<file path="src/rtl/nn_xor_scheduler_pkg.sv">
// nn_sched_pkg: shared types and helpers for the XOR-network core scheduler.
//   sched_state_t : scheduler FSM states
//   FP_HALF       : IEEE-754 single-precision 0.5
//   fp_gt_half()  : strict "x > 0.5" test on the raw float bits
package nn_sched_pkg;

    typedef enum logic [2:0] {
        IDLE,
        ISSUE,
        WAIT,
        FLUSH,
        RESP
    } sched_state_t;

    localparam logic [31:0] FP_HALF = 32'h3F00_0000;

    // Positive floats order the same way as their magnitude bits, so a plain
    // unsigned compare works. A positive NaN sits above 0.5 and reads as 1;
    // every negative value, including -0, reads as 0.
    function automatic logic fp_gt_half(input logic [31:0] x);
        return ~x[31] && (x[30:0] > FP_HALF[30:0]);
    endfunction

endpackage

</file>
<file path="src/rtl/nn_xor_scheduler_if.sv">
// nn_xor_scheduler_if: request/response bus between requesters and the scheduler.
//   cfg_round_mode        : rounding mode, sampled when a request is accepted
//   req_valid/req_ready   : per-requester handshake (req_ready one-hot or zero)
//   req_a/req_b           : packed operands, requester i in row [i]
//   resp_valid/resp_ready : shared response handshake
//   resp_id/resp_data/resp_gt_half/resp_timeout : response payload
// master = requester side, slave = scheduler side.
interface nn_xor_scheduler_if #(
    parameter int N_REQ      = 2,
    parameter int DATA_WIDTH = 32,
    parameter int ID_W       = (N_REQ > 1) ? $clog2(N_REQ) : 1
) ();

    logic [2:0]                           cfg_round_mode;
    logic [N_REQ-1:0]                     req_valid;
    logic [N_REQ-1:0]                     req_ready;
    logic [N_REQ-1:0][DATA_WIDTH-1:0]     req_a;
    logic [N_REQ-1:0][DATA_WIDTH-1:0]     req_b;
    logic                                 resp_valid;
    logic                                 resp_ready;
    logic [ID_W-1:0]                      resp_id;
    logic [DATA_WIDTH-1:0]                resp_data;
    logic                                 resp_gt_half;
    logic                                 resp_timeout;

    modport master (
        output cfg_round_mode, req_valid, req_a, req_b, resp_ready,
        input  req_ready, resp_valid, resp_id, resp_data, resp_gt_half, resp_timeout
    );

    modport slave (
        input  cfg_round_mode, req_valid, req_a, req_b, resp_ready,
        output req_ready, resp_valid, resp_id, resp_data, resp_gt_half, resp_timeout
    );

endinterface

</file>
<file path="src/rtl/nn_xor_scheduler_rr_arbiter.sv">
// nn_rr_arbiter: round-robin pick of the first set request at or above ptr_i,
// wrapping at N. Purely combinational; the owner keeps the pointer.
//   req_i   : request vector
//   ptr_i   : highest-priority index
//   grant_o : one-hot grant (zero when no request)
//   idx_o   : index of the granted request
//   any_o   : at least one request present
module nn_rr_arbiter
    import nn_sched_pkg::*;
#(
    parameter int N     = 2,
    parameter int IDX_W = (N > 1) ? $clog2(N) : 1
) (
    input  logic [N-1:0]     req_i,
    input  logic [IDX_W-1:0] ptr_i,
    output logic [N-1:0]     grant_o,
    output logic [IDX_W-1:0] idx_o,
    output logic             any_o
);

    logic [IDX_W-1:0] j;

    always_comb begin
        grant_o = '0;
        idx_o   = '0;
        any_o   = 1'b0;
        j       = '0;
        for (int i = 0; i < N; i++) begin
            j = IDX_W'((int'(ptr_i) + i) % N);
            if (!any_o && req_i[j]) begin
                grant_o[j] = 1'b1;
                idx_o      = j;
                any_o      = 1'b1;
            end
        end
    end

endmodule

</file>
<file path="src/rtl/nn_xor_scheduler.sv">
// nn_xor_scheduler: shares one 2-2-1 float XOR network core between N_REQ
// requesters. Round-robin grant, one inference in flight, watchdog flush of a
// hung core, single shared response channel.
//   clk, rst_l       : clock, synchronous active-low reset
//   bus (slave)      : request/response bus, see nn_xor_scheduler_if
//   core_a/b, core_round_mode, core_start : core launch side
//   core_done, core_result                : core completion side
//   core_rst_l       : core reset, also pulsed low for 2 cycles on timeout
//   busy             : FSM not idle
// Optional build macro NN_SCHED_PERF_EN adds perf_count (saturating count of
// completed responses) and perf_max_lat (largest ISSUE-to-done latency).
module nn_xor_scheduler
    import nn_sched_pkg::*;
#(
    parameter int DATA_WIDTH = 32,
    parameter int N_REQ      = 2,
    parameter int ID_W       = (N_REQ > 1) ? $clog2(N_REQ) : 1,
    parameter int TIMEOUT    = 64
) (
    input  logic                  clk,
    input  logic                  rst_l,
    nn_xor_scheduler_if.slave     bus,
    output logic [DATA_WIDTH-1:0] core_a,
    output logic [DATA_WIDTH-1:0] core_b,
    output logic [2:0]            core_round_mode,
    output logic                  core_start,
    input  logic                  core_done,
    input  logic [DATA_WIDTH-1:0] core_result,
    output logic                  core_rst_l,
    output logic                  busy
`ifdef NN_SCHED_PERF_EN
    ,
    output logic [31:0]           perf_count,
    output logic [15:0]           perf_max_lat
`endif
);

    localparam int CNT_W = (TIMEOUT > 1) ? $clog2(TIMEOUT) : 1;

    sched_state_t          state_q, state_d;
    logic [ID_W-1:0]       rr_ptr_q, rr_ptr_d;
    logic [ID_W-1:0]       id_q, id_d;
    logic [DATA_WIDTH-1:0] a_q, a_d, b_q, b_d;
    logic [DATA_WIDTH-1:0] result_q, result_d;
    logic [2:0]            rm_q, rm_d;
    logic [CNT_W-1:0]      cnt_q, cnt_d;
    logic                  fl_q, fl_d;
    logic                  timeout_q, timeout_d;

    logic [N_REQ-1:0]      gnt;
    logic [ID_W-1:0]       gnt_idx;
    logic                  gnt_any;

    nn_rr_arbiter #(.N(N_REQ), .IDX_W(ID_W)) u_arb (
        .req_i   (bus.req_valid),
        .ptr_i   (rr_ptr_q),
        .grant_o (gnt),
        .idx_o   (gnt_idx),
        .any_o   (gnt_any)
    );

    always_comb begin
        state_d   = state_q;
        rr_ptr_d  = rr_ptr_q;
        id_d      = id_q;
        a_d       = a_q;
        b_d       = b_q;
        rm_d      = rm_q;
        result_d  = result_q;
        cnt_d     = cnt_q;
        fl_d      = fl_q;
        timeout_d = timeout_q;
        case (state_q)
            IDLE: begin
                // req_ready mirrors the grant, so a grant is the handshake.
                if (gnt_any) begin
                    a_d      = bus.req_a[gnt_idx];
                    b_d      = bus.req_b[gnt_idx];
                    rm_d     = bus.cfg_round_mode;
                    id_d     = gnt_idx;
                    rr_ptr_d = (gnt_idx == ID_W'(N_REQ - 1)) ? '0 : gnt_idx + 1'b1;
                    state_d  = ISSUE;
                end
            end
            ISSUE: begin
                cnt_d   = '0;
                state_d = WAIT;
            end
            WAIT: begin
                cnt_d = cnt_q + 1'b1;
                // done is tested first so it wins a tie with the watchdog.
                if (core_done) begin
                    result_d  = core_result;
                    timeout_d = 1'b0;
                    state_d   = RESP;
                end else if (cnt_q == CNT_W'(TIMEOUT - 1)) begin
                    fl_d    = 1'b0;
                    state_d = FLUSH;
                end
            end
            FLUSH: begin
                fl_d = 1'b1;
                if (fl_q) begin
                    result_d  = '0;
                    timeout_d = 1'b1;
                    state_d   = RESP;
                end
            end
            RESP: begin
                if (bus.resp_ready) state_d = IDLE;
            end
            default: state_d = IDLE;
        endcase
    end

    always_ff @(posedge clk) begin
        if (!rst_l) begin
            state_q   <= IDLE;
            rr_ptr_q  <= '0;
            id_q      <= '0;
            a_q       <= '0;
            b_q       <= '0;
            rm_q      <= '0;
            result_q  <= '0;
            cnt_q     <= '0;
            fl_q      <= 1'b0;
            timeout_q <= 1'b0;
        end else begin
            state_q   <= state_d;
            rr_ptr_q  <= rr_ptr_d;
            id_q      <= id_d;
            a_q       <= a_d;
            b_q       <= b_d;
            rm_q      <= rm_d;
            result_q  <= result_d;
            cnt_q     <= cnt_d;
            fl_q      <= fl_d;
            timeout_q <= timeout_d;
        end
    end

    // Gated by rst_l so nothing is offered while reset is held.
    assign bus.req_ready = (state_q == IDLE && rst_l) ? gnt : '0;

    assign core_start      = (state_q == ISSUE);
    assign core_a          = (state_q != IDLE) ? a_q  : '0;
    assign core_b          = (state_q != IDLE) ? b_q  : '0;
    assign core_round_mode = (state_q != IDLE) ? rm_q : '0;
    assign core_rst_l      = rst_l & (state_q != FLUSH);
    assign busy            = (state_q != IDLE);

    assign bus.resp_valid   = (state_q == RESP);
    assign bus.resp_id      = (state_q == RESP) ? id_q : '0;
    assign bus.resp_data    = (state_q == RESP) ? result_q : '0;
    assign bus.resp_gt_half = (state_q == RESP) && fp_gt_half(result_q);
    assign bus.resp_timeout = (state_q == RESP) && timeout_q;

`ifdef NN_SCHED_PERF_EN
    logic [31:0] perf_cnt_q;
    logic [15:0] perf_lat_q;
    logic [15:0] lat_now;

    // ISSUE is one cycle before WAIT count 0, hence the +1.
    assign lat_now = 16'(cnt_q) + 16'd1;

    always_ff @(posedge clk) begin
        if (!rst_l) begin
            perf_cnt_q <= '0;
            perf_lat_q <= '0;
        end else begin
            if (state_q == RESP && bus.resp_ready && perf_cnt_q != '1)
                perf_cnt_q <= perf_cnt_q + 32'd1;
            if (state_q == WAIT && core_done && lat_now > perf_lat_q)
                perf_lat_q <= lat_now;
        end
    end

    assign perf_count   = perf_cnt_q;
    assign perf_max_lat = perf_lat_q;
`endif

endmodule

</file>
<file path="src/flat_wrapper.sv">
// flat-port wrapper written by rule: the top's interface ports become plain ports
module nn_xor_scheduler_flat import nn_sched_pkg::*;
#(
    parameter int DATA_WIDTH = 32,
    parameter int N_REQ      = 2,
    parameter int ID_W       = (N_REQ > 1) ? $clog2(N_REQ) : 1,
    parameter int TIMEOUT    = 64
)
  (clk, rst_l, core_a, core_b, core_round_mode, core_start, core_done, core_result, core_rst_l, busy, bus_cfg_round_mode, bus_req_valid, bus_req_a, bus_req_b, bus_resp_ready, bus_req_ready, bus_resp_valid, bus_resp_id, bus_resp_data, bus_resp_gt_half, bus_resp_timeout);
  nn_xor_scheduler_if #(.N_REQ(N_REQ), .DATA_WIDTH(DATA_WIDTH), .ID_W(ID_W)) bus_i ();
  input  logic clk;
  input  logic rst_l;
  output logic [DATA_WIDTH-1:0] core_a;
  output logic [DATA_WIDTH-1:0] core_b;
  output logic [2:0] core_round_mode;
  output logic core_start;
  input  logic core_done;
  input  logic [DATA_WIDTH-1:0] core_result;
  output logic core_rst_l;
  output logic busy;
  input wire logic [$bits(bus_i.cfg_round_mode)-1:0] bus_cfg_round_mode;
  input wire logic [$bits(bus_i.req_valid)-1:0] bus_req_valid;
  input wire logic [$bits(bus_i.req_a)-1:0] bus_req_a;
  input wire logic [$bits(bus_i.req_b)-1:0] bus_req_b;
  input wire logic [$bits(bus_i.resp_ready)-1:0] bus_resp_ready;
  output wire logic [$bits(bus_i.req_ready)-1:0] bus_req_ready;
  output wire logic [$bits(bus_i.resp_valid)-1:0] bus_resp_valid;
  output wire logic [$bits(bus_i.resp_id)-1:0] bus_resp_id;
  output wire logic [$bits(bus_i.resp_data)-1:0] bus_resp_data;
  output wire logic [$bits(bus_i.resp_gt_half)-1:0] bus_resp_gt_half;
  output wire logic [$bits(bus_i.resp_timeout)-1:0] bus_resp_timeout;
  assign bus_i.cfg_round_mode = bus_cfg_round_mode;
  assign bus_i.req_valid = bus_req_valid;
  assign bus_i.req_a = bus_req_a;
  assign bus_i.req_b = bus_req_b;
  assign bus_i.resp_ready = bus_resp_ready;
  assign bus_req_ready = bus_i.req_ready;
  assign bus_resp_valid = bus_i.resp_valid;
  assign bus_resp_id = bus_i.resp_id;
  assign bus_resp_data = bus_i.resp_data;
  assign bus_resp_gt_half = bus_i.resp_gt_half;
  assign bus_resp_timeout = bus_i.resp_timeout;
  nn_xor_scheduler #(.DATA_WIDTH(DATA_WIDTH), .N_REQ(N_REQ), .ID_W(ID_W), .TIMEOUT(TIMEOUT)) u_core (.clk(clk), .rst_l(rst_l), .bus(bus_i), .core_a(core_a), .core_b(core_b), .core_round_mode(core_round_mode), .core_start(core_start), .core_done(core_done), .core_result(core_result), .core_rst_l(core_rst_l), .busy(busy));
endmodule
</file>
<file path="config.mk">
export PLATFORM = asap7
export DESIGN_NAME = nn_xor_scheduler_flat
export DESIGN_NICKNAME = d
export VERILOG_FILES = /design/src/rtl/nn_xor_scheduler_pkg.sv /design/src/rtl/nn_xor_scheduler_if.sv /design/src/rtl/nn_xor_scheduler_rr_arbiter.sv /design/src/rtl/nn_xor_scheduler.sv /design/src/flat_wrapper.sv
export SDC_FILE = /design/constraint.sdc
export NUM_CORES = 1
export LEC_CHECK = 0
export CAP_MARGIN = 20
export CORE_MARGIN = 1
export CORE_UTILIZATION = 35
export CORNER = WC
export CTS_CLUSTER_SIZE = 14
export DETAILED_ROUTE_END_ITERATION = 7
export DONT_BUFFER_PORTS = 1
export HOLD_SLACK_MARGIN = 8.0
export PLACE_DENSITY = 0.59
export SLEW_MARGIN = 20
export SYNTH_ARGS = -nofsm -noshare
export SYNTH_HDL_FRONTEND = slang
export SYNTH_HIERARCHICAL = 1
export SYNTH_MINIMUM_KEEP_SIZE = 0
export SYNTH_SLANG_ARGS = --single-unit
</file>
<file path="constraint.sdc">
# times in ps, capacitances in fF
create_clock -name clk -period 490 [get_ports clk]
set_clock_uncertainty 10 [all_clocks]
set_input_delay 24.5 -clock clk [delete_from_list [all_inputs] [get_ports clk]]
set_output_delay 24.5 -clock clk [all_outputs]
set_load 3 [all_outputs]
</file>
<file path="asap7_excerpts/config.mk">
# Some lines of asap7/config.mk
# The design's config.mk overrides what is set with ?=.
export DONT_USE_CELLS          = *x1p*_ASAP7* *xp*_ASAP7*
export DONT_USE_CELLS          += SDF* ICG*
export IO_PLACER_H             ?= M4
export IO_PLACER_V             ?= M5
export PLACE_DENSITY ?= 0.60
export MIN_ROUTING_LAYER       ?= M2
export MIN_CLK_ROUTING_LAYER   ?= M4
export MAX_ROUTING_LAYER       ?= M7
</file>
<file path="asap7_excerpts/tech.lef">
# Some lines of asap7/lef/asap7_tech_1x_201209.lef
LAYER M2
  TYPE ROUTING ;
  DIRECTION HORIZONTAL ;
  WIDTH 0.018 ;
  PITCH 0.045 0.036 ;
END M2
LAYER M3
  TYPE ROUTING ;
  DIRECTION VERTICAL ;
  PITCH 0.036 ;
  WIDTH 0.018 ;
END M3
LAYER M4
  TYPE ROUTING ;
  DIRECTION HORIZONTAL ;
  PITCH 0.048 ;
  WIDTH 0.024 ;
END M4
LAYER M5
  TYPE ROUTING ;
  DIRECTION VERTICAL ;
  PITCH 0.048 ;
  WIDTH 0.024 ;
END M5
LAYER M6
  TYPE ROUTING ;
  DIRECTION HORIZONTAL ;
  PITCH 0.064 ;
  WIDTH 0.032 ;
END M6
LAYER M7
  TYPE ROUTING ;
  DIRECTION VERTICAL ;
  PITCH 0.064 ;
  WIDTH 0.032 ;
  TYPE ROUTING ;
  DIRECTION VERTICAL ;
END M7
# Some lines of asap7/lef/asap7sc7p5t_28_R_1x_220121a.lef
SITE asap7sc7p5t
  CLASS CORE ;
  SIZE 0.054 BY 0.270 ;
END asap7sc7p5t
</file>
<file path="asap7_excerpts/setRC.tcl">
# Some lines of asap7/setRC.tcl
# Resistance in kohm and capacitance in fF, per um of wire. Final timing uses extracted values instead.
set_layer_rc -layer M2 -resistance 4.62311E-02 -capacitance 1.84542E-01
set_layer_rc -layer M3 -resistance 3.63251E-02 -capacitance 1.53955E-01
set_layer_rc -layer M4 -resistance 2.03083E-02 -capacitance 1.89434E-01
set_layer_rc -layer M5 -resistance 1.93005E-02 -capacitance 1.71593E-01
set_layer_rc -layer M6 -resistance 1.18619E-02 -capacitance 1.76146E-01
set_layer_rc -layer M7 -resistance 1.25311E-02 -capacitance 1.47030E-01
set_wire_rc -signal -resistance 3.23151E-02 -capacitance 1.73323E-01
set_wire_rc -clock -resistance 5.13971E-02 -capacitance 1.44549E-01
</file>
<file path="asap7_excerpts/cells.lib">
/* An excerpt, not the whole library; the values are those that the flow read. Cells: for some kinds
   of gate, the type with the most instances after synthesis of run 1. It also covers part of the
   worst setup path after layout of run 1. Some of that path's arcs have their delay table, in full.
   The other tables are samples, cut to their first index points. All files have the units and
   conditions of the first. Everything else is left out. */
/* asap7/lib/NLDM/asap7sc7p5t_INVBUF_RVT_SS_nldm_220122.lib.gz */
library (asap7sc7p5t_INVBUF_RVT_SS_nldm_211120) {
  delay_model : table_lookup;
  capacitive_load_unit (1,ff);
  leakage_power_unit : "1pW";
  time_unit : "1ps";
  voltage_unit : "1V";
  input_threshold_pct_fall : 50;
  input_threshold_pct_rise : 50;
  nom_temperature : 100;
  nom_voltage : 0.63;
  output_threshold_pct_fall : 50;
  output_threshold_pct_rise : 50;
  slew_lower_threshold_pct_fall : 10;
  slew_lower_threshold_pct_rise : 10;
  slew_upper_threshold_pct_fall : 90;
  slew_upper_threshold_pct_rise : 90;
  operating_conditions (PVT_0P63V_100C) {
    process : 1;
    temperature : 100;
    voltage : 0.63;
  }
  lu_table_template (delay_template_7x7_x1) {
    variable_1 : input_net_transition;
    variable_2 : total_output_net_capacitance;
  }
  cell (BUFx8_ASAP7_75t_R) {
    area : 0.17496;
    pin (Y) {
      direction : output;
      function : "A";
      max_capacitance : 368.64;
      timing () {
        related_pin : "A";
        timing_sense : positive_unate;
        timing_type : combinational;
        cell_rise (delay_template_7x7_x1) {
          index_1 ("5, 10, 20, 40, 80, 160, 320");
          index_2 ("5.76, 11.52, 23.04, 46.08, 92.16, 184.32, 368.64");
          values ( \
            "31.8429, 37.8182, 48.1572, 67.4744, 105.274, 180.464, 330.553", \
            "33.6028, 39.5723, 49.9096, 69.2302, 107.037, 182.232, 332.286", \
            "37.2581, 43.2047, 53.5536, 72.8739, 110.693, 185.863, 335.956", \
            "44.8922, 50.765, 61.0549, 80.36, 118.006, 193.199, 343.305", \
            "57.7903, 63.8359, 74.1853, 93.4313, 131.19, 206.318, 356.448", \
            "75.8289, 82.2992, 92.8887, 112.167, 149.978, 225.014, 375.03", \
            "100.316, 107.627, 119.012, 138.599, 176.15, 250.922, 400.882" \
          );
        }
      }
    }
    pin (A) {
      direction : input;
      capacitance : 0.795801;
    }
  }
}
/* asap7/lib/NLDM/asap7sc7p5t_OA_RVT_SS_nldm_211120.lib.gz */
library (asap7sc7p5t_OA_RVT_SS_nldm_211120) {
  power_lut_template (power_template_7x7_x1) {
    variable_1 : input_transition_time;
    variable_2 : total_output_net_capacitance;
  }
  cell (OA211x2_ASAP7_75t_R) {
    area : 0.11664;
    leakage_power () {
      value : 2244.72;
    }
    pin (Y) {
      direction : output;
      function : "(A1 * B * C) + (A2 * B * C)";
      max_capacitance : 92.16;
      internal_power () {
        related_pin : "C";
        when : "(!A1 * A2 * B)";
        rise_power (power_template_7x7_x1) {
          index_1 ("5, 10, 20");
          index_2 ("1.44, 2.88");
          values ( \
            "0.144204, 0.147983", \
            "0.143526, 0.147316", \
            "0.142332, 0.146423" \
          );
        }
      }
    }
    pin (A1) {
      direction : input;
      capacitance : 0.452518;
    }
    pin (A2) {
      direction : input;
      capacitance : 0.481403;
    }
    pin (B) {
      direction : input;
      capacitance : 0.364942;
    }
    pin (C) {
      direction : input;
      capacitance : 0.375156;
    }
  }
}
/* asap7/lib/NLDM/asap7sc7p5t_SEQ_RVT_SS_nldm_220123.lib */
library (asap7sc7p5t_SEQ_RVT_SS_nldm_220123) {
  power_lut_template (passive_power_template_7x1) {
    variable_1 : input_transition_time;
  }
  cell (DFFHQNx1_ASAP7_75t_R) {
    area : 0.2916;
    leakage_power () {
      value : 3148.24;
    }
    pin (QN) {
      direction : output;
      function : "IQN";
      max_capacitance : 46.08;
    }
    pin (CLK) {
      direction : input;
      capacitance : 0.446638;
      internal_power () {
        when : "(!D * !QN)";
        fall_power (passive_power_template_7x1) {
          index_1 ("5, 10, 20");
          values ( \
            "0.451302, 0.449199, 0.445102" \
          );
        }
      }
    }
    pin (D) {
      direction : input;
      capacitance : 0.524726;
    }
    ff (IQN,IQNN) {
      clocked_on : "CLK";
      next_state : "!D";
    }
  }
}
/* asap7/lib/NLDM/asap7sc7p5t_SIMPLE_RVT_SS_nldm_211120.lib.gz */
library (asap7sc7p5t_SIMPLE_RVT_SS_nldm_211120) {
  lu_table_template (delay_template_7x7_x1) {
    variable_1 : input_net_transition;
    variable_2 : total_output_net_capacitance;
  }
  cell (AND3x1_ASAP7_75t_R) {
    area : 0.08748;
    pin (Y) {
      direction : output;
      function : "(A * B * C)";
      max_capacitance : 46.08;
      timing () {
        related_pin : "A";
        timing_sense : positive_unate;
        timing_type : combinational;
        cell_rise (delay_template_7x7_x1) {
          index_1 ("5, 10, 20, 40, 80, 160, 320");
          index_2 ("0.72, 1.44, 2.88, 5.76, 11.52, 23.04, 46.08");
          values ( \
            "32.363, 38.2503, 48.4639, 67.4339, 104.471, 178.087, 325.214", \
            "33.5846, 39.4372, 49.68, 68.6199, 105.639, 179.299, 326.463", \
            "36.3848, 42.2546, 52.4902, 71.4648, 108.483, 182.143, 329.266", \
            "42.2451, 48.0964, 58.3239, 77.2968, 114.34, 188.013, 335.146", \
            "51.2541, 57.2655, 67.7861, 86.8712, 123.962, 197.656, 344.785", \
            "64.2065, 70.3738, 81.1003, 100.238, 137.65, 211.459, 358.514", \
            "83.2078, 89.9313, 100.73, 120.083, 157.588, 231.931, 379.383" \
          );
        }
      }
    }
    pin (A) {
      direction : input;
      capacitance : 0.548668;
    }
    pin (B) {
      direction : input;
      capacitance : 0.511133;
    }
    pin (C) {
      direction : input;
      capacitance : 0.510343;
    }
  }
  cell (NOR2x1_ASAP7_75t_R) {
    area : 0.08748;
    leakage_power () {
      value : 1352.53;
    }
    pin (Y) {
      direction : output;
      function : "(!A * !B)";
      max_capacitance : 46.08;
      timing () {
        related_pin : "B";
        timing_sense : negative_unate;
        timing_type : combinational;
        cell_fall (delay_template_7x7_x1) {
          index_1 ("5, 10, 20, 40, 80, 160, 320");
          index_2 ("0.72, 1.44, 2.88, 5.76, 11.52, 23.04, 46.08");
          values ( \
            "10.1934, 13.9223, 20.9734, 34.9962, 62.8774, 118.555, 229.875", \
            "11.8605, 15.5936, 22.746, 36.7519, 64.6009, 120.45, 231.687", \
            "15.4593, 19.281, 26.4083, 40.5106, 68.3756, 124.102, 235.211", \
            "20.5977, 25.8017, 33.9297, 48.0459, 75.9674, 131.651, 242.712", \
            "27.8939, 35.2207, 46.3748, 63.4005, 91.3216, 146.939, 257.706", \
            "38.4387, 48.4326, 64.1508, 87.6635, 122.453, 178.686, 287.481", \
            "53.7454, 67.3051, 89.0294, 120.683, 169.392, 239.551, 352.34" \
          );
        }
      }
    }
    pin (A) {
      direction : input;
      capacitance : 0.940205;
    }
    pin (B) {
      direction : input;
      capacitance : 0.955654;
    }
  }
}
</file>
# After elaboration in Yosys (flattened, before gate mapping)
# Index checks and enable logic that the tools add are counted.
dict set report totals {
  input_bits 169
  reg_bits 112
  elab_cells 92
}
dict set report classes {
  n_bitwise 3
  n_eq_ne 13
  mux 41
  add_sub_neg 3
  order_cmp 6
  n_reduce_logical 16
}
# op count
set op_table {}
lappend op_table {{2-to-1 mux 32 bit} 9}
lappend op_table {{case mux 32 bit (2 select lines)} 1}
lappend op_table {{greater-than comparator 31 x 30 -> 1 bit, second input constant} 1}
lappend op_table {{2-to-1 mux 3 bit} 6}
lappend op_table {{2-to-1 mux 1 bit} 16}
lappend op_table {{case mux 3 bit (5 select lines)} 1}
lappend op_table {{case mux 6 bit (2 select lines)} 1}
lappend op_table {{logical AND 1 bit} 7}
lappend op_table {{adder 6 x 1 -> 6 bit, second input constant} 1}
lappend op_table {{equality test 3 x 2 -> 1 bit, second input constant} 2}
lappend op_table {{equality test 6 bit, second input constant} 1}
lappend op_table {{< comparator 1 x 2 -> 1 bit, second input constant} 3}
lappend op_table {{2-to-1 mux 2 bit} 3}
lappend op_table {{inequality test 2 x 1 -> 1 bit, second input constant} 3}
lappend op_table {{inequality test 2 bit, second input constant} 3}
lappend op_table {{inequality test 3 x 2 -> 1 bit, second input constant} 2}
lappend op_table {{AND reduction 3 bit} 2}
lappend op_table {{case mux 1 bit (2 select lines)} 2}
lappend op_table {{AND reduction 4 bit} 1}
lappend op_table {{nonzero test 2 bit} 2}
lappend op_table {{equality test 3 x 1 -> 1 bit, second input constant} 1}
lappend op_table {{equality test 3 bit, second input constant} 1}
lappend op_table {{logical NOT 3 bit} 1}
lappend op_table {{nonzero test 3 bit} 1}
lappend op_table {{other kinds (8)} 11}

# Depth between registers and ports, before layout
# Gate-level depths: netlist of run 1.
dict set report logic_depth {
  word_depth 8
  ltp_mapped 9
}

# Modules after synthesis
# Netlist of run 1, hierarchy kept.
# mod area_per_inst_um2 instances cells_per_inst seq_area_each_um2
set by_module_without_submodules {}
lappend by_module_without_submodules {nn_xor_scheduler 92.845 1 767 32.659}
lappend by_module_without_submodules {nn_rr_arbiter 0.467 1 5 0.000}

# Worst setup path after synthesis of run 1
# No wires, ideal clock.
dict set report synth_timing {
  kind {reg-to-reg}
  from {reg u_core.rr_ptr_q}
  to {reg u_core.a_q[14]}
  slack_ps 108.0
  stages_incl_launch_ff 9
  arrival_time_ps 363.5
  period_less_slack_ps 382.0
  n_path_buf 3
  required_time_ps 471.5
  setup_ps 8.5
  cell_sequence {DFFHQNx1 INVx1 OA21x2 BUFx2 BUFx2 AND2x2 AO21x1 OA211x2 BUFx2}
}
dict set report synth_between {
  elab_chain_len 8
  word_cells_on_any_way 14
  classes_between {add/sub (1); mux (10); reduce/logical (3)}
}
# element line
set synth_lines {}
lappend synth_lines {{start: declaration} nn_xor_scheduler.sv:41} ;# logic [ID_W-1:0] rr_ptr_q, rr_ptr_d;
lappend synth_lines {{start signal: assignment} nn_xor_scheduler.sv:130} ;# rr_ptr_q <= rr_ptr_d;
lappend synth_lines {{2-to-1 mux 1 bit (not written as such) (2 in series)} nn_xor_scheduler_rr_arbiter.sv:30} ;# if (!any_o && req_i[j]) begin
lappend synth_lines {{2-to-1 mux 1 bit} nn_xor_scheduler_rr_arbiter.sv:30}
lappend synth_lines {{logical NOT 1 bit} nn_xor_scheduler_rr_arbiter.sv:30}
lappend synth_lines {{logical AND 1 bit} nn_xor_scheduler_rr_arbiter.sv:30}
lappend synth_lines {{2-to-1 mux 1 bit (*)} nn_xor_scheduler_rr_arbiter.sv:30}
lappend synth_lines {{via u_core.gnt_idx} nn_xor_scheduler.sv:51} ;# logic [ID_W-1:0] gnt_idx;
lappend synth_lines {{2-to-1 mux 32 bit (not written as such) (*) (2 in series)} nn_xor_scheduler.sv:77} ;# a_d = bus.req_a[gnt_idx];
lappend synth_lines {{end signal: assignment} nn_xor_scheduler.sv:121} ;# a_q <= '0;
lappend synth_lines {{end signal: assignment} nn_xor_scheduler.sv:132} ;# a_q <= a_d;
lappend synth_lines {{end: declaration} nn_xor_scheduler.sv:43} ;# logic [DATA_WIDTH-1:0] a_q, a_d, b_q, b_d;
# Mark *: on every way through the listed nets, which the timed path passes. The rest lies on a longest branch. The select of a mux whose other input is x is not followed.
# A chain may end at the register's enable or synchronous reset.

# Worst setup path after layout of run 1
dict set report layout_timing {
  from {reg u_core.state_q[0]}
  to {out core_b[21]}
}
dict set report layout_between {
  elab_chain_len 2
}
# element line
set layout_lines {}
lappend layout_lines {{start: declaration} nn_xor_scheduler.sv:40} ;# sched_state_t state_q, state_d;
lappend layout_lines {{start signal: assignment} nn_xor_scheduler.sv:129} ;# state_q <= state_d;
lappend layout_lines {{nonzero test 3 bit} nn_xor_scheduler.sv:147} ;# assign core_b = (state_q != IDLE) ? b_q : '0;
lappend layout_lines {{2-to-1 mux 32 bit} nn_xor_scheduler.sv:147}
lappend layout_lines {{end: declaration} flat_wrapper.sv:14} ;# output logic [DATA_WIDTH-1:0] core_b;
# No other way between the ends.

# Use of the excerpt's cells after synthesis of run 1
# lib_cell count area_um2
set synth_cells_by_type {}
lappend synth_cells_by_type {DFFHQNx1 112 32.659}
lappend synth_cells_by_type {OA211x2 74 8.631}
lappend synth_cells_by_type {NOR2x1 73 6.386}
lappend synth_cells_by_type {AND3x1 44 3.849}
lappend synth_cells_by_type {{types not in the excerpt (26)} 469 41.786}
lappend synth_cells_by_type {{all cells} 772 93.312}

# Slew, load and delay along the final worst setup path of run 1
# With extracted wires. A load is pins plus wire; the timer also models wire resistance, so a delay can differ from the table's value at that load.
dict set report layout_path_start {
  kind {reg-to-output}
  launch_clk_at_ps 100.0
}
# lib_cell pins edges wire_delay_in_ps input_slew_ps fanout load_fF arc_delay_ps
set layout_arcs {}
lappend layout_arcs {DFFHQNx1 {CLK -> QN} {rise -> rise} 0.0 50.5 3 2.20 98.0}
lappend layout_arcs {AND3x1 {A -> Y} {rise -> rise} 0.2 50.0 2 2.86 60.4}
lappend layout_arcs {BUFx8 {A -> Y} {rise -> rise} 0.2 50.5 26 29.48 63.4}
lappend layout_arcs {BUFx12f {A -> Y} {rise -> rise} 15.8 83.7 32 33.07 56.0}
lappend layout_arcs {NOR2x1 {B -> Y} {rise -> fall} 10.1 61.1 1 3.24 42.3}
dict set report layout_capture {
  arrival_time_ps 446.8
  required_time_ps 455.5
  slack_ps 8.7
}

==> flow_summary.ini, run 1 <==
[synth]
synth_most_common_cell = DFFHQNx1
yosysTopAreaCell = DFFHQNx1
synth_seq_area_share_pct = 35.0
synth-seq-cells = 112
synthArstFlopShare_pct = 0
yosys-top-cells-area = DFFHQNx1 35%, OA211x2 9.3%, NOR2x1 6.8%
ys_top_cells_by_count = 112 x DFFHQNx1, 74 x OA211x2, 73 x NOR2x1
syn_inst = 772
netlist_area_um2 = 93.3
yosysTopAreaCellShare_pct = 35.0
synth_flop_cell = DFFHQNx1
yosysUniqueCellTypes = 30
syn-num-nets = 941
avgSynthCellArea_um2 = 0.121
yosys_warnings = 34

[worst_hold_path]
holdCritPathClass = input pin to register

[sta]
slew_headroom_pct = 32.9
period_minus_slack_ps = 481
setup_slack_ps = 8.72
setup_tns_ps = 0
whs_ps = 12.9
slew_violations = 0
finalHoldViolCount = 0
fmax_mhz = 2080
setup_viol = 0
worst_slew_pin_slew_ps = 215
post-route-period-util_pct = 98.2

[place]
post-place-ws_ps = 62.9
dp_hpwl_um = 1510
dpl-instance-area_um2 = 86.4
routabilityCongestion = 0.537
place_inst = 776
port_buffers = 0

[die]
die_area_um2 = 336
die_w_um = 18.3
fp.coreArea_um2 = 263
placementRows = 60
initial_utilization_pct = 35.4
ioPinCount = 277
die_h_um = 18.3

[pwr]
p_leak_nw = 1430
power_density_nw_per_um2 = 8870
power_mw = 1.02
ir_drop_v = 0.00313

[critical_path]
critPathBufInv = 2
path_delay_family = buffers and inverters
cp.arrival_ps = 447
cp_cell_sequence = AND3x1 -> BUFx8 -> BUFx12f -> NOR2x1
worstPathMaxFanout = 32
crit_required_ps = 456
cp-end-kind = output pin
slowest_delay_ps = 98
cp_slowest_cell = DFFHQNx1
crit_path_start_kind = register
critPathKind = register to output pin

[clock_tree]
clk_latency_ps = 101
cts_max_level = 3
cts.sinks = 112
root_buffer = BUFx4
cts.clk_slew.worst_paths_ps = 58
tritoncts = done
cts_inserted_buffers = 9
max-clock-path-buffers = 2

[detailed_routing]
wl_per_cell_um = 2.03
wirelength_um = 2330
drt_iter0_drc = 112
dr.pass1.iters = 4
drt.antenna.violating_nets = 0
vias = 7694
vias_per_cell = 6.70
route.detailed.drc = 0

[grt]
grt_usage_pct = 7.37
first_global_vias = 6452
grt_max_degree = 83
grt-ovfl-total = 0
grt_pass1_wl_um = 3250

[cells_and_area]
synthToLayoutAreaGrowth_pct = 23.2
final_area_um2 = 115
drive_above_1_share_pct = 54.1
diodes = 0
nets = 1193
fin_util_pct = 43.7
final-instance-count-excl-fill = 1149

[run]
cap_viol_max_count = 0

[status]
status = finished clean
==> worst paths after layout <==
| check | slack, ps | end | start | cells after the start |
|---|---|---|---|---|
| setup / recovery | 9 | core_b[21] | u_core/state_q[0] | 4 |
| hold / removal | 13 | u_core/result_q[23] | core_result[23] | 5 |
| setup reg to reg | 15 | u_core/result_q[11] | u_core/state_q[0] | 8 |
| hold reg to reg | 109 | u_core/cnt_q[5] | u_core/cnt_q[5] | 2 |
==> sequential cells by signal, indices dropped and copies added (netlist names), 3 cells and up <==
register	flops
u_core/rm_q	3
u_core/state_q	3
u_core/cnt_q	6
u_core/b_q	32
u_core/a_q	32
u_core/result_q	32
==> cell type report <==
type                       instances  area (um^2)
fill                            1221          148
timing repair buffer             377         28.4
sequential                       112         32.7
inverter                          51         2.32
multi-input combinational        473         46.0
tap                              120         3.50
clock inverter                     6         1.08
clock buffer                      10        0.991
==> cell families (layout without fill, tap and decap cells) <==
family / after synthesis / after routing / share of synthesized area, %
and+or+nand+nor: 278 / 278 / 26.4
AOI/OAI and AO/OA: 194 / 194 / 22.6
buffers and inverters: 187 / 444 / 15.8
DFF: 112 / 112 / 35.0
xor gates and xnor gates: 1 / 1 / 0.172
==> what timing repair did <==
action | 4_1_cts | 5_1_grt
endpoints found under the hold margin | 112 | 73
gates cloned | 0 | 0
hold buffers | 160 | 190
setup buffers | 5 | 2
setup endpoints to repair | 50 | 49
==> worst min-delay path, delay by kind of cell <==
kind / cells / cell delay (ps)
AOI/OAI and AO/OA: 1 / 31
buffers and inverters: 4 / 103
==> routing by layer <==
metal	wire length (um)	part of all wire [%]	up-vias	GRT usage, %
M5	175	7.5	0	3.75
M1	-	-	3022	-
M6	0	0	0	0
M2	826	35	3974	15.7
M4	222	9.5	182	3.31
M3	1110	47	516	13.7
M7	0	0	-	0
==> layout by cell type (no fill, tap or decap) <==
master,count
BUFx12f,1
NAND2x2,2
XOR2x2,1
BUFx3,5
BUFx2,363
OR2x4,1
AND2x4,1
INVx1,48
CKINVDCx8,2
AO32x1,2
BUFx6f,5
OAI21x1,1
OR4x1,2
AND2x2,67
OR2x2,2
INVx5,2
INVx6,2
INVx2,1
OR3x1,4
OR5x1,1
INVx3,1
OA211x2,74
AND4x1,6
BUFx4,9
DFFHQNx1,112
AND3x1,44
OA21x2,13
AO21x1,67
NOR2x1,73
AOI221x1,1
INVx4,1
AO22x1,32
NAND2x1,71
BUFx8,2
BUFx5,2
AOI211x1,1
AND5x1,4
AOI21x1,3
==> power by group <==
part / internal [mW] / switching (mW) / total (mW)
combinational: 0.247 / 0.285 / 0.533
sequential: 0.322 / 0.0489 / 0.372
clock: 0.0361 / 0.0803 / 0.116
Note: power is estimated with default switching activity, not from simulation.
==> inputs of run 2 (changes only) <==
--- a/config.mk
+++ b/config.mk
@@ -6,6 +6,7 @@
 export NUM_CORES = 1
 export LEC_CHECK = 0
 export CAP_MARGIN = 20
+export CORE_ASPECT_RATIO = 0.9
 export CORE_MARGIN = 1
 export CORE_UTILIZATION = 35
 export CORNER = WC
==> run 2 against run 1 <==
Against the previous run: wire length up 3.7%; first-iteration DRC count up 58%; maximum frequency up 1.7%; largest cell class unchanged.
==> flow_summary.ini, run 2 (synthesis results as in run 1) <==
[place]
dp_hpwl_um = 1510
port_buffers = 0
routabilityCongestion = 0.552
post-place-ws_ps = 44.1
place_inst = 772

[cells_and_area]
layout_commonest_cell = BUFx2
synthToLayoutAreaGrowth_pct = 26.9
final-instance-count-excl-fill = 1152
fin_util_pct = 44.8
mostFrequentLayoutCells = 365 x BUFx2, 112 x DFFHQNx1, 74 x OA211x2
diodes = 0
top_regs = u_core/a_q x32, u_core/b_q x32, u_core/result_q x32
nets = 1202
drive_above_1_share_pct = 57.5

[sta]
period_minus_slack_ps = 473
fmax_mhz = 2110
slew_violations = 0
finalHoldViolCount = 0
setup_viol = 0
rsz0062_at_grt = false
post-route-period-util_pct = 96.5
slew_headroom_pct = 52.0
setup_slack_ps = 16.9
setup_tns_ps = 0
worst_slew_pin_slew_ps = 154

[die]
initial_utilization_pct = 35.3
die_area_um2 = 336
die_w_um = 19.2
ioPinCount = 277
placementRows = 57
fp.coreArea_um2 = 264
die_h_um = 17.5

[clock_tree]
tritoncts = done
cts.sinks = 112
cts_inserted_buffers = 9
cts.clk_slew.worst_paths_ps = 59
root_buffer = BUFx4
max-clock-path-buffers = 2
cts_max_level = 3
clk_latency_ps = 101

[grt]
grt_max_degree = 83
grt_util_m4_pct = 3.29
grt_pass1_wl_um = 3220
grt_usage_pct = 7.46
first_global_vias = 6508
global_route.usage.m3_pct = 14.4
grt-ovfl-total = 0
top_usage_layer = M2
grt_use_m2_pct = 15.6

[detailed_routing]
route.detailed.drc = 0
drt.antenna.violating_nets = 0
drt_iter0_drc = 177
wl_per_cell_um = 2.10
dr.pass1.iters = 4
m2_length_um = 837
wirelength_um = 2420
vias = 7793
vias_per_cell = 6.76
wl_m4_um = 244
m3WireLength_um = 1170

[critical_path]
crit_path_start_kind = register
crit_required_ps = 582
critPathKind = register to register
cp-end-kind = register
cp.arrival_ps = 565
worstPathMaxFanout = 25

[pwr]
swShare_pct = 41.3
ir_drop_v = 0.00265
power_frac_comb_pct = 54.1
seqPwrFrac_pct = 34.8
p_leak_nw = 1490
p_switching_uw = 451
p_int_uw = 640
clock_power_share_pct = 11.1
power_density_nw_per_um2 = 9220

[status]
status = finished clean

[worst_hold_path]
holdCritPathClass = input pin to register

[run]
cap_viol_max_count = 0
==> run 2: changes by cell type in the layout (fill, tap and decap cells not counted), sizes merged <==
cell / previous run / this run
INV: 55 / 53
CKINVDC: 2 / 4
BUF: 387 / 396
==> run 2: critical path, cell delays in order (launching register included) <==
cell and delay [ps]:
DFFHQNx1 91, BUFx3 35, AND3x4 43, BUFx2 34
NAND2x2 69, BUFx6f 71, NAND2x1 19, OA211x2 54
BUFx2 32
==> run 2: power groups by stage <==
| stage | Sequential [mW] | Clock (mW) | Combinational [mW] |
|---|---|---|---|
| 6_report | 0.380 | 0.121 | 0.591 |
| 5_1_grt | 0.384 | 0.130 | 0.618 |
| 4_1_cts | 0.372 | 0.125 | 0.485 |
| 3_5_place_dp | 0.383 | 0 | 0.426 |
| 3_3_place_gp | 0.385 | 0 | 0.424 |
| 2_1_floorplan | 0.374 | 0 | 0.506 |
==> run 2: through the flow <==
step | total power [mW] | cell area [um^2] | hold slack (ps)
floorplan | 0.880 | 93.3 | 28.2
global placement | 0.808 | 86.4 | 28.3
detailed placement | 0.809 | 86.4 | 28.6
CTS | 0.982 | 101 | -50.1
global route | 1.13 | 118 | 7.18
finish | 1.09 | 118 | 12.6
==> run 2: path summary, 6_finish.rpt <==
kind                            slack, ps                  end         startpoint  cells past startpoint
worst max register to register         17       u_core/b_q[18]  u_core/state_q[2]                      8
worst min register to register        108      u_core/cnt_q[5]    u_core/cnt_q[5]                      2
worst min-delay path                   13  u_core/result_q[15]    core_result[15]                      5
worst max-delay path                   17       u_core/b_q[18]  u_core/state_q[2]                      8
==> run 2: what timing repair did <==
| action | CTS | global route |
|---|---|---|
| pin swaps | 0 | 5 |
| hold buffers | 161 | 193 |
| cloned | 0 | 1 |
| hold endpoints to repair | 112 | 72 |
| setup buffers | 2 | 8 |
| endpoints found under the setup margin | 82 | 60 |
==> run 2: cell type report <==
| cell class | count | area [um^2] |
|---|---|---|
| fill | 1208 | 146 |
| clock inverter | 6 | 1.52 |
| multi-input combinational | 473 | 47.9 |
| inverter | 51 | 2.33 |
| tap | 114 | 3.32 |
| sequential | 112 | 32.7 |
| timing repair buffer | 386 | 29.7 |
| clock buffer | 10 | 1.04 |
==> run 2: per-layer routing <==
layer	share of wire, %	vias up
M1	-	3040
M2	35	4013
M3	48	559
M4	10	181
M5	6.9	0
M6	0	0
M7	0	-
==> inputs of run 3 (changes only) <==
--- a/config.mk
+++ b/config.mk
@@ -8,13 +8,13 @@
 export CAP_MARGIN = 20
 export CORE_ASPECT_RATIO = 0.9
 export CORE_MARGIN = 1
-export CORE_UTILIZATION = 35
+export CORE_UTILIZATION = 55
 export CORNER = WC
 export CTS_CLUSTER_SIZE = 14
 export DETAILED_ROUTE_END_ITERATION = 7
 export DONT_BUFFER_PORTS = 1
 export HOLD_SLACK_MARGIN = 8.0
-export PLACE_DENSITY = 0.59
+export PLACE_DENSITY = 0.81
 export SLEW_MARGIN = 20
 export SYNTH_ARGS = -nofsm -noshare
 export SYNTH_HDL_FRONTEND = slang
==> constraint.sdc (replaced) <==
# times in ps, capacitances in fF
create_clock -name clk -period 530 [get_ports clk]
set_clock_uncertainty 10 [all_clocks]
set_input_delay 26.5 -clock clk [delete_from_list [all_inputs] [get_ports clk]]
set_output_delay 26.5 -clock clk [all_outputs]
set_load 3 [all_outputs]
==> run 3 against run 2 <==
Against the previous run: setup slack worse by 9.7 ps; final area down 4.2%; clock power up 14%; first-iteration DRC count up 71%; the flow now finishes with violations (hold timing).
==> flow_summary.ini, run 3 (synthesis results as in run 1) <==
[grt]
grt-ovfl-total = 0
grt_max_degree = 83
grt_pass1_wl_um = 3240
grt_usage_pct = 11.0
first_global_vias = 6672

[sta]
worst_slew_pin_slew_ps = 188
slew_headroom_pct = 41.2
slew_violations = 0
setup_viol = 0
period_minus_slack_ps = 523
fmax_mhz = 1910
setup_slack_ps = 7.22
post-route-period-util_pct = 98.6
whs_ps = -15.3
finalHoldViolCount = 3

[pwr]
swShare_pct = 40.1
clock_power_share_pct = 14.2
power_density_nw_per_um2 = 8560
p_switching_uw = 390
p_int_uw = 580
ir_drop_v = 0.00324
p_leak_nw = 1410
power_frac_comb_pct = 50.2
seqPwrFrac_pct = 35.6

[detailed_routing]
dr.pass1.iters = 4
m2_length_um = 734
drt_iter0_drc = 303
dr.max_layer_used = M5
drt.antenna.violating_nets = 0
wl_per_cell_um = 2.27
m3WireLength_um = 1230
vias = 7947
route.detailed.drc = 0
wl_m4_um = 323
vias_per_cell = 7.22
wirelength_um = 2490

[cells_and_area]
final_area_um2 = 113
layout_commonest_cell = BUFx2
drive_above_1_share_pct = 53.1
mostFrequentLayoutCells = 345 x BUFx2, 112 x DFFHQNx1, 74 x OA211x2
synthToLayoutAreaGrowth_pct = 21.5
top_regs = u_core/a_q x32, u_core/b_q x32, u_core/result_q x32
fin_util_pct = 68.3
diodes = 0
nets = 1174
final-instance-count-excl-fill = 1100

[clock_tree]
cts.sinks = 112
clk_latency_ps = 102
max-clock-path-buffers = 2
tritoncts = done
cts_setup_buffers = 0
cts_inserted_buffers = 9
cts.clk_slew.worst_paths_ps = 55
root_buffer = BUFx4
cts_max_level = 3

[critical_path]
worstPathMaxFanout = 48
crit_path_start_kind = register
crit_required_ps = 494
r2r_slack_ps = 34
critPathKind = register to output pin
cp-end-kind = output pin
cp.arrival_ps = 486

[place]
post-place-ws_ps = 91.1
routabilityCongestion = 0.564
port_buffers = 0
dpl-instance-area_um2 = 85.3
dp_hpwl_um = 1450
place_inst = 745

[die]
ioPinCount = 277
initial_utilization_pct = 56.2
die_area_um2 = 226
die_w_um = 15.7
die_h_um = 14.4
placementRows = 45
fp.coreArea_um2 = 166

[status]
violations = hold timing
status = finished with violations

[run]
cap_viol_max_count = 0

[worst_hold_path]
holdCritPathClass = input pin to register
-- run 3: path summary, 6_finish.rpt --
kind	from	end	cells after the start
worst max-delay path	u_core/state_q[0]	core_b[12]	3
worst min-delay path	bus_cfg_round_mode[0]	u_core/rm_q[0]	3
worst max register to register	u_core/state_q[1]	u_core/result_q[21]	6
worst min register to register	u_core/cnt_q[5]	u_core/cnt_q[5]	2
-- run 3: worst max-delay path, cell delays in order (launching register included) --
cell,delay [ps]
DFFHQNx1,124
AND3x1,75
BUFx8,72
NOR2x1,72
-- run 3: layout make-up --
type / instances / area, um^2
tap: 90 / 2.62
sequential: 112 / 32.7
multi-input combinational: 473 / 45.9
timing repair buffer: 358 / 26.7
inverter: 51 / 2.26
clock buffer: 11 / 1.79
fill: 679 / 52.6
clock inverter: 5 / 1.46
-- run 3: what timing repair did --
action,CTS,global route
setup endpoints to repair,25,30
hold buffers,155,184
hold endpoints to repair,112,77
-- run 3: power groups by stage --
stage	Combinational (mW)	Sequential, mW	Clock [mW]
floorplan	0.468	0.346	0
global placement	0.381	0.352	0
detailed placement	0.387	0.353	0
CTS	0.431	0.344	0.138
global route	0.509	0.349	0.144
finish	0.488	0.346	0.138
-- run 3: metal layers --
metal / track usage, % / vias to the layer above
M1: - / 2984
M2: 22.2 / 4035
M3: 21.0 / 718
M4: 4.79 / 210
M5: 6.45 / 0
M6: 0 / 0
M7: 0 / -
-- run 3: metrics by stage --
step / power (mW) / hold WS, ps / setup TNS (ps)
finish: 0.971 / -15.3 / 0
global route: 1.00 / -23.7 / -199
CTS: 0.913 / -44.6 / 0
detailed placement: 0.740 / 28.5 / 0
global placement: 0.733 / 29.4 / 0
floorplan: 0.814 / 30.2 / 0
